## config.mk

```make
export PLATFORM = ihp-sg13g2
export DESIGN_NAME = mem_access_unit
export DESIGN_NICKNAME = d
export VERILOG_FILES = /design/src/rtl/mem_pkg.sv /design/src/rtl/load_align.sv /design/src/rtl/mem_access_unit.sv
export SDC_FILE = /design/constraint.sdc
export NUM_CORES = 1
export LEC_CHECK = 0
export CAP_MARGIN = 15
export CORE_MARGIN = 25
export CORE_UTILIZATION = 40
export CTS_CLUSTER_SIZE = 8
export DETAILED_ROUTE_END_ITERATION = 10
export DONT_BUFFER_PORTS = 1
export GPL_TIMING_DRIVEN = 0
export PLACE_DENSITY = 0.67
export SLEW_MARGIN = 20
export SYNTH_ARGS = -nofsm -noshare
export SYNTH_HDL_FRONTEND = slang
export SYNTH_SLANG_ARGS = --single-unit
```

## constraint.sdc

```tcl
create_clock -name clk -period 1.3 [get_ports clk]
set_clock_uncertainty 0.1 [all_clocks]
set_input_delay 0.195 -clock clk [delete_from_list [all_inputs] [get_ports clk]]
set_output_delay 0.195 -clock clk [all_outputs]
set_load 0.02 [all_outputs]
```

## src/rtl/mem_pkg.sv

```systemverilog
// Shared encodings and helpers for the data-memory access path.
// Used by mem_access_unit and by the load alignment logic.
package mem_pkg;

   localparam logic [1:0] SZ_BYTE = 2'b00;
   localparam logic [1:0] SZ_HALF = 2'b01;
   localparam logic [1:0] SZ_WORD = 2'b10;

   typedef enum logic [1:0] {IDLE, REQ, WAIT, DONE} memStateT;

   // Little-endian byte strobes; the reserved size behaves as a word.
   function automatic logic [3:0] gen_strobe(input logic [1:0] size, input logic [1:0] addrLo);
      case (size)
         SZ_BYTE: gen_strobe = 4'b0001 << addrLo;
         SZ_HALF: gen_strobe = 4'b0011 << {addrLo[1], 1'b0};
         default: gen_strobe = 4'b1111;
      endcase
   endfunction

   function automatic logic misaligned(input logic [1:0] size, input logic [1:0] addrLo);
      case (size)
         SZ_BYTE: misaligned = 1'b0;
         SZ_HALF: misaligned = addrLo[0];
         default: misaligned = |addrLo;
      endcase
   endfunction

endpackage

```

## src/rtl/load_align.sv

```systemverilog
// Extracts the addressed byte/half from a raw bus word and sign/zero extends it.
// Purely combinational so other load paths can reuse it.
module load_align
   import mem_pkg::*;
(
   input  logic [31:0] rawWord,
   input  logic [1:0]  offset,
   input  logic [1:0]  size,
   input  logic        isSigned,
   output logic [31:0] result
);

   logic [7:0]  byteLane;
   logic [15:0] halfLane;

   always_comb begin
      case (offset)
         2'd0:    byteLane = rawWord[7:0];
         2'd1:    byteLane = rawWord[15:8];
         2'd2:    byteLane = rawWord[23:16];
         default: byteLane = rawWord[31:24];
      endcase
      halfLane = offset[1] ? rawWord[31:16] : rawWord[15:0];
   end

   always_comb begin
      case (size)
         SZ_BYTE: result = {{24{isSigned & byteLane[7]}}, byteLane};
         SZ_HALF: result = {{16{isSigned & halfLane[15]}}, halfLane};
         default: result = rawWord;
      endcase
   end

endmodule

```

## src/rtl/mem_access_unit.sv

```systemverilog
// Turns a MEM-stage load/store into one strobed bus transaction, stalling the
// pipeline until it completes, and flags misalignment and bus timeouts.
module mem_access_unit
   import mem_pkg::*;
#(
   parameter int unsigned TIMEOUT_CYCLES = 255,
   parameter int unsigned CNT_W          = 16
) (
   input  logic        clk,
   input  logic        rst,
   input  logic        req_valid,
   input  logic        req_we,
   input  logic [1:0]  req_size,
   input  logic        req_signed,
   input  logic [31:0] req_addr,
   input  logic [31:0] req_wdata,
   output logic [31:0] rdata,
   output logic        stall,
   output logic        addr_err,
   output logic        bus_err,
   output logic        bus_req,
   output logic        bus_we,
   output logic [31:0] bus_addr,
   output logic [3:0]  bus_wstrb,
   output logic [31:0] bus_wdata,
   input  logic        bus_gnt,
   input  logic        bus_rvalid,
   input  logic [31:0] bus_rdata
);

   memStateT   state;
   logic [CNT_W-1:0] count;
   logic [1:0] laneOff;
   logic [1:0] accSize;
   logic       accSigned;
   logic       isMisaligned;
   logic       timeoutHit;
   logic [31:0] wdataRep;
   logic [31:0] alignedData;

   assign isMisaligned = misaligned(req_size, req_addr[1:0]);
   assign addr_err     = req_valid & isMisaligned;
   assign timeoutHit   = (count == CNT_W'(TIMEOUT_CYCLES - 1));

   // Gated by reset so the pipeline is released the instant reset asserts.
   assign stall = rst & (((state == IDLE) & req_valid & ~isMisaligned) |
                         (state == REQ) | (state == WAIT));

   always_comb begin
      case (req_size)
         SZ_BYTE: wdataRep = {4{req_wdata[7:0]}};
         SZ_HALF: wdataRep = {2{req_wdata[15:0]}};
         default: wdataRep = req_wdata;
      endcase
   end

   load_align uAlign (
      .rawWord  (bus_rdata),
      .offset   (laneOff),
      .size     (accSize),
      .isSigned (accSigned),
      .result   (alignedData)
   );

   always_ff @(posedge clk or negedge rst) begin
      if (!rst) begin
         state     <= IDLE;
         count     <= '0;
         laneOff   <= '0;
         accSize   <= '0;
         accSigned <= 1'b0;
         bus_req   <= 1'b0;
         bus_we    <= 1'b0;
         bus_addr  <= '0;
         bus_wstrb <= '0;
         bus_wdata <= '0;
         rdata     <= '0;
         bus_err   <= 1'b0;
      end else begin
         case (state)
            IDLE: begin
               if (req_valid && !isMisaligned) begin
                  bus_req   <= 1'b1;
                  bus_we    <= req_we;
                  bus_addr  <= {req_addr[31:2], 2'b00};
                  bus_wstrb <= gen_strobe(req_size, req_addr[1:0]);
                  bus_wdata <= wdataRep;
                  laneOff   <= req_addr[1:0];
                  accSize   <= req_size;
                  accSigned <= req_signed;
                  count     <= '0;
                  state     <= REQ;
               end
            end
            REQ: begin
               count <= count + CNT_W'(1);
               // A read granted together with its data skips WAIT entirely.
               if (bus_gnt && (bus_we || bus_rvalid)) begin
                  bus_req <= 1'b0;
                  if (!bus_we) rdata <= alignedData;
                  state <= DONE;
               end else if (timeoutHit) begin
                  bus_req <= 1'b0;
                  rdata   <= '0;
                  bus_err <= 1'b1;
                  state   <= DONE;
               end else if (bus_gnt) begin
                  bus_req <= 1'b0;
                  state   <= WAIT;
               end
            end
            WAIT: begin
               count <= count + CNT_W'(1);
               if (bus_rvalid) begin
                  rdata <= alignedData;
                  state <= DONE;
               end else if (timeoutHit) begin
                  rdata   <= '0;
                  bus_err <= 1'b1;
                  state   <= DONE;
               end
            end
            DONE: begin
               bus_err <= 1'b0;
               count   <= '0;
               state   <= IDLE;
            end
            default: state <= IDLE;
         endcase
      end
   end

endmodule

```

==> results of run 1 <==
registers in the layout (all words and copies together) (netlist names):
| register | cells |
|---|---|
| rdata | 32 |
| state | 2 |
| bus_err | 1 |
| accSize | 2 |
| bus_addr | 30 |
| laneOff | 2 |
| bus_wdata | 32 |
| bus_wstrb | 4 |
| bus_we | 1 |
| count | 16 |
| bus_req | 1 |
| accSigned | 1 |
layer usage:
layer   track usage, %  up-vias  share of wire [%]
Metal2            20.8     2795                 48
Metal1               -     2646                  -
Metal3            15.2      266                 47
Metal4           0.487       12                4.7
Metal5          0.0656        -               0.39
kinds of logic after synthesis:
group	after synthesis	synth area share (%)
buffers and inverters	59	5.17
AND/OR/NAND/NOR	191	15.1
XOR/XNOR	13	1.68
multiplexers	61	9.85
other	1	0.0646
flip-flops	124	54.1
AO/OA/AOI/OAI	157	14.1
stage by stage:
stage          hold WS (ns)  total power, mW  instances
2_1_floorplan         0.184             11.1        607
3_3_place_gp          0.199             12.0        607
3_5_place_dp          0.207             12.3        643
4_1_cts              -0.141             18.2        810
5_1_grt             -0.0169             19.1        833
6_report             -0.130             18.4        833
synthesized netlist by cell type, drive strengths merged (9+ instances only):
| library cell | instances |
|---|---|
| dfrbpq | 124 |
| a21oi | 74 |
| nand2 | 65 |
| mux2 | 61 |
| buf | 50 |
| a21o | 39 |
| o21ai | 34 |
| nor2 | 24 |
| nand2b | 21 |
| nor2b | 16 |
| nand3b | 13 |
| nand3 | 12 |
| xor2 | 11 |
| a22oi | 10 |
| inv | 9 |
| nor3 | 9 |
power groups by stage:
| stage | Sequential, mW | Clock [mW] | Combinational (mW) |
|---|---|---|---|
| after detailed placement | 9.07 | 0 | 3.22 |
| final | 9.11 | 5.13 | 4.19 |
| after global routing | 9.28 | 5.37 | 4.49 |
| after global placement | 9.07 | 0 | 2.91 |
| after floorplan | 8.59 | 0 | 2.49 |
| after CTS | 9.13 | 5.16 | 3.88 |
final timing paths:
path | slack (ns) | to | from
min | -0.13 | bus_wdata[26] | rst
max in group asynchronous | 0.35 | bus_addr[15] | rst
min reg2reg | 0.22 | count[7] | count[7]
max reg2reg | -0.20 | rdata[3] | count[10]
min in group clk | 0.02 | rdata[6] | bus_gnt
max | -0.20 | rdata[3] | count[10]
timing repair:
item                                    4_1_cts  5_1_grt
endpoints found under the hold margin       152       20
resized for setup                            64       47
hold buffers                                102        3
pin swaps                                     6       18
setup buffers                                16       20
endpoints found under the setup margin      105      100
critical path, delay by kind of cell (launching register included):
kind	cells	cell delay [ns]
AO/OA/AOI/OAI	3	0.41
buffers and inverters	3	0.25
flip-flops	1	0.18
AND/OR/NAND/NOR	2	0.44
area by class of cell:
| cell class | instances | share of cell area (%) |
|---|---|---|
| Antenna cell | 2 | 0.0703 |
| Tie cell | 2 | 0.0937 |
| Clock buffer | 50 | 9.76 |
| Inverter | 9 | 0.316 |
| Multi-Input combinational cell | 422 | 30.2 |
| Buffer | 43 | 3.33 |
| Timing Repair Buffer | 177 | 16.7 |
| Sequential cell | 124 | 39.4 |
| Clock inverter | 4 | 0.141 |
==> reports/results.ini, run 1 <==
[power_and_ir_drop]
total_leakage_power_nw = 888
seq_power_share_pct = 49.4
clkPwrFrac_pct = 27.8
p_switching_mw = 5.05
p_int_mw = 13.4
powerDensity_nw_per_um2 = 1190
ir_worst_vdd_uv = 17900
power_frac_comb_pct = 22.7
switching_share_pct = 27.4

[clock_network]
clockBufferDepth = 3
cts_tree = built
htreeDepth = 5
clockRootBuffer = buf_8
insertion_delay_ns = 0.37
cts-buffers-inserted = 49
path_clk_slew_ns = 0.02
cts_sinks = 124

[synth]
synth_seq_cells = 124
yosysSeqAreaShare_pct = 54.1
synthFlopType = dfrbpq_1
syn-cell-area_um2 = 11200
syn_avg_cell_area_um2 = 18.5
synth_top_cell_by_area = dfrbpq_1
synthCells = 606
synthTopCellsByArea = dfrbpq_1, mux2_1, a21oi_1
yosysUniqueCellTypes = 30
synth_warnings = 1
yosys.area.top_type_share_pct = 54.1

[worst_setup_path]
crit_type = flip-flop to flip-flop
cp.required_ns = 1.44
reg2reg_depth = 8
slowest_stage = or4_1
critPathMaxStageDelay_ns = 0.23
worstPathMaxFanout = 8
start_kind = flip-flop
path_cells = or4_1 > nor4_2 > a22oi_1 > a21o_1 > buf_8 > buf_16 > buf_16 > a21o_1
critPathCaptureType = flip-flop
worstPathArrival_ns = 1.64

[route]
drtPass1Iterations = 4
drt-total-wl_mm = 33.3
drtIter0Drc = 464
metal3_length_mm = 15.6
drtAntennaViolNets = 0
metal4_wirelength_mm = 1.57
drc = 0
avgRoutedWirePerCell_um = 40.0
num_vias = 5719
vias_per_cell = 6.87
wl_metal2_mm = 16.0

[placed_design]
pre_cts_ws_ns = -0.626
hpwl_mm = 22.3
place_congestion = 0.604
numPortBuffers = 0
place_area_um2 = 11500

[timing]
fmax_mhz = 668
slew_violations = 0
slew_headroom_pct = 78.0
whs_ns = -0.130
period_minus_slack_ns = 1.50
finalCritPeriodShare_pct = 115
finalSetupViolations = 31
rsz0062_at_grt = yes
final_hold_viol_count = 78
setup_slack_ns = -0.196
final.setup.tns_ns = -5.49
drv_fanout = 4
tightest_slew_ns = 0.552

[cells_and_area]
drive_gt1_share_pct = 16.6
multi_input_area_um2 = 4670
syn2layout_area_growth_pct = 37.8
nets = 933
final_cell_mix = dfrbpq_1, dlygate4sd3_1, a21oi_1
postLayoutCellArea_um2 = 15500
fill_cells = 1331
seq_area_um2 = 6100
final_common_cell = dfrbpq_1
final_util_pct = 57.0

[job]
cap_violations = 0

[global_route]
grt_util_all_layers_pct = 8.98
grt_pass1_vias = 5786
grt_first_pass_wirelength_mm = 47.4
grt_max_degree = 126
grt_overflow = 0
grt_antenna_before_repair = 1

[die]
core_area_um2 = 27200
rows = 43
die_y_um = 218
n_tap_cell = 0
dieArea_um2 = 47300
start_util_pct = 41.4
dieWidth_um = 218
io_pins = 210

[run_status]
status = finished, violations left
violations = negative hold slack, max-fanout violations, negative setup slack

[hold_path]
hold_class = input port to asynchronous set/reset pin

Note: power is estimated with default switching activity, not from simulation.
==> run 2: changes to the inputs <==
--- a/config.mk
+++ b/config.mk
@@ -7,12 +7,12 @@
 export LEC_CHECK = 0
 export CAP_MARGIN = 15
 export CORE_MARGIN = 25
-export CORE_UTILIZATION = 40
+export CORE_UTILIZATION = 56
 export CTS_CLUSTER_SIZE = 8
 export DETAILED_ROUTE_END_ITERATION = 10
 export DONT_BUFFER_PORTS = 1
 export GPL_TIMING_DRIVEN = 0
-export PLACE_DENSITY = 0.67
+export PLACE_DENSITY = 0.87
 export SLEW_MARGIN = 20
 export SYNTH_ARGS = -nofsm -noshare
 export SYNTH_HDL_FRONTEND = slang
==> run 2 against run 1 <==
The flow still finishes with violations (negative hold slack, max-fanout violations, negative setup slack). Clock-buffer cell count stayed put. First-iteration DRC count is 55% higher. Hold slack worse by 0.022 ns. Final cell count is 1.6% higher. Via count is 9.6% higher. Clock power is 2% higher. Register-to-register slack better by 0.05 ns. Largest cell class unchanged. Largest power group unchanged.
==> reports/results.ini, run 2 (same netlist as run 1, synthesis figures left out) <==
[run_status]
status = finished, violations left  ; unchanged
violations = negative hold slack, max-fanout violations, negative setup slack  ; unchanged

[timing]
slew_headroom_pct = 72.8  ; was 78.0%
setup_slack_ns = -0.148  ; was -0.196 ns
rsz0062_at_grt = yes  ; unchanged
slew_violations = 0  ; unchanged
finalSetupViolations = 35  ; was 31
finalCritPeriodShare_pct = 111  ; was 115%
drv_fanout = 3  ; was 4
fmax_mhz = 690  ; was 668 MHz
whs_ns = -0.152  ; was -0.130 ns
final.setup.tns_ns = -3.47  ; was -5.49 ns
final_hold_viol_count = 71  ; was 78
tightest_slew_ns = 0.683  ; was 0.552 ns
period_minus_slack_ns = 1.45  ; was 1.50 ns

[cells_and_area]
final_cell_mix = dfrbpq_1, dlygate4sd3_1, a21oi_1  ; unchanged
final_common_cell = dfrbpq_1  ; unchanged
antennaDiodeCount = 0  ; was 2
drive_gt1_share_pct = 18.3  ; was 16.6%
top_regs = bus_wdata (32), rdata (32), bus_addr (30)  ; unchanged
fill_cells = 571  ; was 1331
final_util_pct = 81.5  ; was 57.0%
nets = 948  ; was 933
syn2layout_area_growth_pct = 43.2  ; was 37.8%

[clock_network]
insertion_delay_ns = 0.36  ; was 0.37 ns
cts_tree = built  ; unchanged
clockBufferDepth = 3  ; unchanged
clockRootBuffer = buf_8  ; unchanged
cts_sinks = 124  ; unchanged
path_clk_slew_ns = 0.03  ; was 0.02 ns
htreeDepth = 5  ; unchanged
cts-buffers-inserted = 49  ; unchanged

[route]
metal4_wirelength_mm = 4.27  ; was 1.57 mm
num_vias = 6267  ; was 5719
highest_layer = Metal5  ; unchanged
drtPass1Iterations = 5  ; was 4
vias_per_cell = 7.41  ; was 6.87
drtIter0Drc = 717  ; was 464
avgRoutedWirePerCell_um = 43.6  ; was 40.0 um
drt-total-wl_mm = 36.9  ; was 33.3 mm
wl_metal2_mm = 18.1  ; was 16.0 mm
drc = 0  ; unchanged
drtAntennaViolNets = 0  ; unchanged
metal3_length_mm = 14.4  ; was 15.6 mm

[power_and_ir_drop]
ir_worst_vdd_uv = 17200  ; was 17900 uV
power.total_mw = 19.3  ; was 18.4 mW
powerDensity_nw_per_um2 = 1200  ; was 1190 nW/um^2
total_leakage_power_nw = 427  ; was 888 nW

[job]
cap_violations = 0  ; unchanged

[placed_design]
hpwl_mm = 21.3  ; was 22.3 mm
place_congestion = 0.620  ; was 0.604
numPortBuffers = 0  ; unchanged

[worst_setup_path]
worstPathMaxFanout = 8  ; unchanged
critPathCaptureType = flip-flop  ; unchanged
crit_type = flip-flop to flip-flop  ; unchanged
worstPathArrival_ns = 1.59  ; was 1.64 ns
reg2reg_slack_ns = -0.15  ; was -0.20 ns
start_kind = flip-flop  ; unchanged
cp.required_ns = 1.44  ; about the same

[die]
dieArea_um2 = 36700  ; was 47300 um^2
core_area_um2 = 19700  ; was 27200 um^2
n_tap_cell = 0  ; unchanged
start_util_pct = 56.9  ; was 41.4%
dieWidth_um = 192  ; was 218 um
rows = 37  ; was 43
io_pins = 210  ; unchanged
die_y_um = 192  ; was 218 um

[global_route]
grt_antenna_before_repair = 0  ; was 1
grt_overflow = 0  ; unchanged
grt_pass1_vias = 5993  ; was 5786
grt_first_pass_wirelength_mm = 50.9  ; was 47.4 mm
grt_util_all_layers_pct = 12.7  ; was 8.98%
grt_max_degree = 126  ; unchanged

[hold_path]
hold_class = input port to asynchronous set/reset pin  ; unchanged

[run 2: cell types whose count changed in the layout (fill, tap and decap cells not counted), moves of 3 or more]
cell and change:
buf_16 +12, buf_2 +4, a21oi_1 -4, buf_8 +4, a21oi_2 +4, buf_4 -3
[run 2: layer usage]
metal   GRT usage (%)  vias up
Metal3           17.6      549
Metal1              -     2675
Metal5              0        -
Metal2           33.0     3006
Metal4           2.27       37
[run 2: timing repair]
action,in CTS,in global routing
pin swaps,15,27
endpoints found under the setup margin,111,94
hold buffers,101,4
gates resized for setup,78,73
hold endpoints to repair,210,53
setup buffers,39,22
[run 2: where the power goes]
part	switching, mW	total (mW)	internal [mW]
registers	1.79	9.17	7.38
clock network	1.57	5.23	3.66
logic	2.18	4.87	2.69
[run 2: worst paths after layout]
kind / from / cells past startpoint / endpoint
min reg2reg: count[15] / 2 / count[15]
max in group asynchronous: rst / 2 / bus_wdata[1]
max reg2reg: count[10] / 8 / rdata[25]
max: count[10] / 8 / rdata[25]
min in group clk: req_wdata[1] / 4 / bus_wdata[25]
min: rst / 0 / rdata[17]
[run 2: worst max-delay path: stages (launching register included)]
cell	delay, ns
dfrbpq_2	0.19
or4_1	0.23
nor4_2	0.14
a22oi_1	0.12
a21o_1	0.16
buf_8	0.10
buf_16	0.08
buf_16	0.07
a21o_1	0.14
[run 2: area by class of cell]
cell class                 instances  area, um^2  area share, %
buffer                            44         744           4.62
clock buffer                      50        1510           9.40
clock inverter                     4        21.8          0.135
inverter                           9        49.0          0.305
multi-input combinational        422        4680           29.1
sequential                       124        6100           37.9
tie                                2        14.5         0.0902
timing repair buffer             191        2970           18.4
[run 2: through the flow]
step	hold WS [ns]	cell area [um^2]	instances	setup slack [ns]
2_1_floorplan	0.184	11200	607	0.00791
3_3_place_gp	0.198	11200	607	-0.199
3_5_place_dp	0.208	11500	643	-0.616
4_1_cts	-0.122	15300	830	-0.0977
5_1_grt	-0.116	16100	846	-0.220
6_report	-0.152	16100	846	-0.148
==> run 3: changes to the inputs <==
--- a/config.mk
+++ b/config.mk
@@ -7,12 +7,13 @@
 export LEC_CHECK = 0
 export CAP_MARGIN = 15
 export CORE_MARGIN = 25
-export CORE_UTILIZATION = 56
+export CORE_UTILIZATION = 57
 export CTS_CLUSTER_SIZE = 8
 export DETAILED_ROUTE_END_ITERATION = 10
 export DONT_BUFFER_PORTS = 1
 export GPL_TIMING_DRIVEN = 0
-export PLACE_DENSITY = 0.87
+export MAX_ROUTING_LAYER = Metal4
+export PLACE_DENSITY = 0.85
 export SLEW_MARGIN = 20
 export SYNTH_ARGS = -nofsm -noshare
 export SYNTH_HDL_FRONTEND = slang
==> constraint.sdc (replaced) <==
create_clock -name clk -period 1.4 [get_ports clk]
set_clock_uncertainty 0.1 [all_clocks]
set_input_delay 0.21 -clock clk [delete_from_list [all_inputs] [get_ports clk]]
set_output_delay 0.21 -clock clk [all_outputs]
set_load 0.02 [all_outputs]
==> run 3 against run 2 <==
Register-to-register slack better by 0.05 ns. Combinational power shrank 18%. Highest routed layer is now Metal4. Core utilization up 0.56 points. The flow still finishes with violations (negative hold slack, max-fanout violations, negative setup slack). Via count fell by 5.3%. Sequential cell count unchanged.
==> reports/results.ini, run 3 (same netlist as run 1, synthesis figures left out) <==
[run_status]
status = finished, violations left  ; unchanged
violations = negative hold slack, max-fanout violations, negative setup slack  ; unchanged

[global_route]
use_metal4_pct = 0.687  ; was 2.27%
grt_util_all_layers_pct = 16.5  ; was 12.7%
grt_max_degree = 126  ; unchanged
grt_overflow = 0  ; unchanged
grt_first_pass_wirelength_mm = 47.8  ; was 50.9 mm
grt_use_metal3_pct = 18.6  ; was 17.6%
grt_pass1_vias = 5729  ; was 5993
grt_antenna_before_repair = 0  ; unchanged
top_usage_layer = Metal2  ; unchanged
gr-usage-metal2_pct = 29.7  ; was 33.0%

[cells_and_area]
multi_input_area_um2 = 4690  ; was 4680 um^2
top_regs = bus_wdata (32), rdata (32), bus_addr (30)  ; unchanged
fill_cells = 565  ; was 571
drive_gt1_share_pct = 16.8  ; was 18.3%
final_cell_mix = dfrbpq_1, dlygate4sd3_1, nand2_1  ; was dfrbpq_1, dlygate4sd3_1, a21oi_1
final_common_cell = dfrbpq_1  ; unchanged
seq_area_um2 = 6090  ; was 6100 um^2
antennaDiodeCount = 0  ; unchanged
syn2layout_area_growth_pct = 38.9  ; was 43.2%
nets = 938  ; was 948
final_util_pct = 82.1  ; was 81.5%

[worst_setup_path]
cp.required_ns = 1.54  ; was 1.44 ns
worstPathMaxFanout = 8  ; unchanged
worstPathArrival_ns = 1.64  ; was 1.59 ns
critPathCaptureType = flip-flop  ; unchanged
crit_type = flip-flop to flip-flop  ; unchanged
start_kind = flip-flop  ; unchanged

[clock_network]
insertion_delay_ns = 0.36  ; about the same
clockBufferDepth = 3  ; unchanged
htreeDepth = 5  ; unchanged
cts_sinks = 124  ; unchanged
cts_tree = built  ; unchanged
cts-buffers-inserted = 49  ; unchanged
clockRootBuffer = buf_8  ; unchanged
path_clk_slew_ns = 0.03  ; about the same

[route]
avgRoutedWirePerCell_um = 41.1  ; was 43.6 um
drt-total-wl_mm = 34.3  ; was 36.9 mm
metal4_wirelength_mm = 2.22  ; was 4.27 mm
drtPass1Iterations = 6  ; was 5
drtIter0Drc = 551  ; was 717
drc = 0  ; unchanged
drtAntennaViolNets = 0  ; unchanged
wl_metal2_mm = 16.8  ; was 18.1 mm
vias_per_cell = 7.11  ; was 7.41
num_vias = 5935  ; was 6267
metal3_length_mm = 15.4  ; was 14.4 mm

[timing]
rsz0062_at_grt = yes  ; unchanged
period_minus_slack_ns = 1.50  ; was 1.45 ns
tightest_slew_ns = 0.464  ; was 0.683 ns
drv_fanout = 1  ; was 3
final_hold_viol_count = 124  ; was 71
fmax_mhz = 666  ; was 690 MHz
slew_headroom_pct = 81.5  ; was 72.8%
finalCritPeriodShare_pct = 107  ; was 111%
slew_violations = 0  ; unchanged
whs_ns = -0.145  ; was -0.152 ns
setup_slack_ns = -0.101  ; was -0.148 ns
finalSetupViolations = 27  ; was 35

[placed_design]
pre_cts_ws_ns = -0.509  ; was -0.616 ns
hpwl_mm = 20.9  ; was 21.3 mm
numPortBuffers = 0  ; unchanged
place_congestion = 0.794  ; was 0.620

[power_and_ir_drop]
clkPwrFrac_pct = 27.7  ; was 27.2%
seq_power_share_pct = 49.1  ; was 47.6%
p_switching_mw = 4.84  ; was 5.54 mW
p_int_mw = 12.5  ; was 13.7 mW
total_leakage_power_nw = 396  ; was 427 nW
ir_worst_vdd_uv = 18500  ; was 17200 uV
power_frac_comb_pct = 23.2  ; was 25.3%
switching_share_pct = 28.0  ; was 28.8%
powerDensity_nw_per_um2 = 1110  ; was 1200 nW/um^2
power.total_mw = 17.3  ; was 19.3 mW

[die]
dieWidth_um = 190  ; was 192 um
core_area_um2 = 19000  ; was 19700 um^2
start_util_pct = 59.1  ; was 56.9%
rows = 36  ; was 37
io_pins = 210  ; unchanged
die_y_um = 190  ; was 192 um
n_tap_cell = 0  ; unchanged
dieArea_um2 = 36200  ; was 36700 um^2

[job]
cap_violations = 0  ; unchanged

[hold_path]
hold_class = input port to asynchronous set/reset pin  ; unchanged

-- run 3: changes by cell type in the layout (fill, tap and decap cells not counted), sizes merged --
cell,delta
dlygate4sd3,+3
buf,-14
-- run 3: timing repair --
action	in CTS	in global routing
endpoints found under the setup margin	108	105
hold buffers	105	2
setup buffers	25	16
pin swaps	9	9
resized for setup	55	54
hold endpoints to repair	228	88
-- run 3: worst paths after layout --
| kind | from | cells past startpoint | endpoint | slack, ns |
|---|---|---|---|---|
| max | count[3] | 10 | rdata[5] | -0.10 |
| min | rst | 0 | bus_addr[30] | -0.15 |
| max reg2reg | count[3] | 10 | rdata[5] | -0.10 |
| min reg2reg | count[15] | 2 | count[15] | 0.21 |
| max in group asynchronous | rst | 0 | accSigned | 1.27 |
| min in group clk | bus_rdata[13] | 3 | rdata[13] | 0.02 |
-- run 3: layer usage --
metal | vias up | share of wire, %
Metal5 | - | 0
Metal4 | 0 | 6.5
Metal3 | 403 | 45
Metal2 | 2870 | 49
Metal1 | 2662 | -
-- run 3: area by class of cell --
cell class                 instances  area share, %
clock buffer                      49           9.64
timing repair buffer             180           17.0
multi-input combinational        422           30.0
clock inverter                     4          0.140
buffer                            45           3.69
sequential                       124           39.1
inverter                           9          0.314
tie                                2         0.0931
-- run 3: critical path, stage by stage, from the launching register on --
cell,delay (ns)
dfrbpq_2,0.19
nand4_1,0.11
buf_2,0.11
nor4_2,0.15
buf_1,0.10
a22oi_1,0.07
a21o_1,0.15
buf_8,0.10
buf_16,0.08
buf_16,0.07
a21o_1,0.14
-- run 3: metrics by stage --
step | instances | area (um^2) | setup TNS (ns)
after detailed placement | 643 | 11500 | -28.24
after global placement | 607 | 11200 | -3.55
after CTS | 823 | 15200 | -0.0709
after floorplan | 607 | 11200 | 0
final | 835 | 15600 | -1.46
after global routing | 835 | 15600 | -3.61
-- run 3: power groups by stage --
stage / sequential [mW] / clock, mW / combinational [mW]
6_report: 8.49 / 4.80 / 4.01
5_1_grt: 8.61 / 4.99 / 4.25
4_1_cts: 8.42 / 4.76 / 3.56
3_5_place_dp: 8.41 / 0 / 2.96
3_3_place_gp: 8.40 / 0 / 2.65
2_1_floorplan: 7.98 / 0 / 2.31
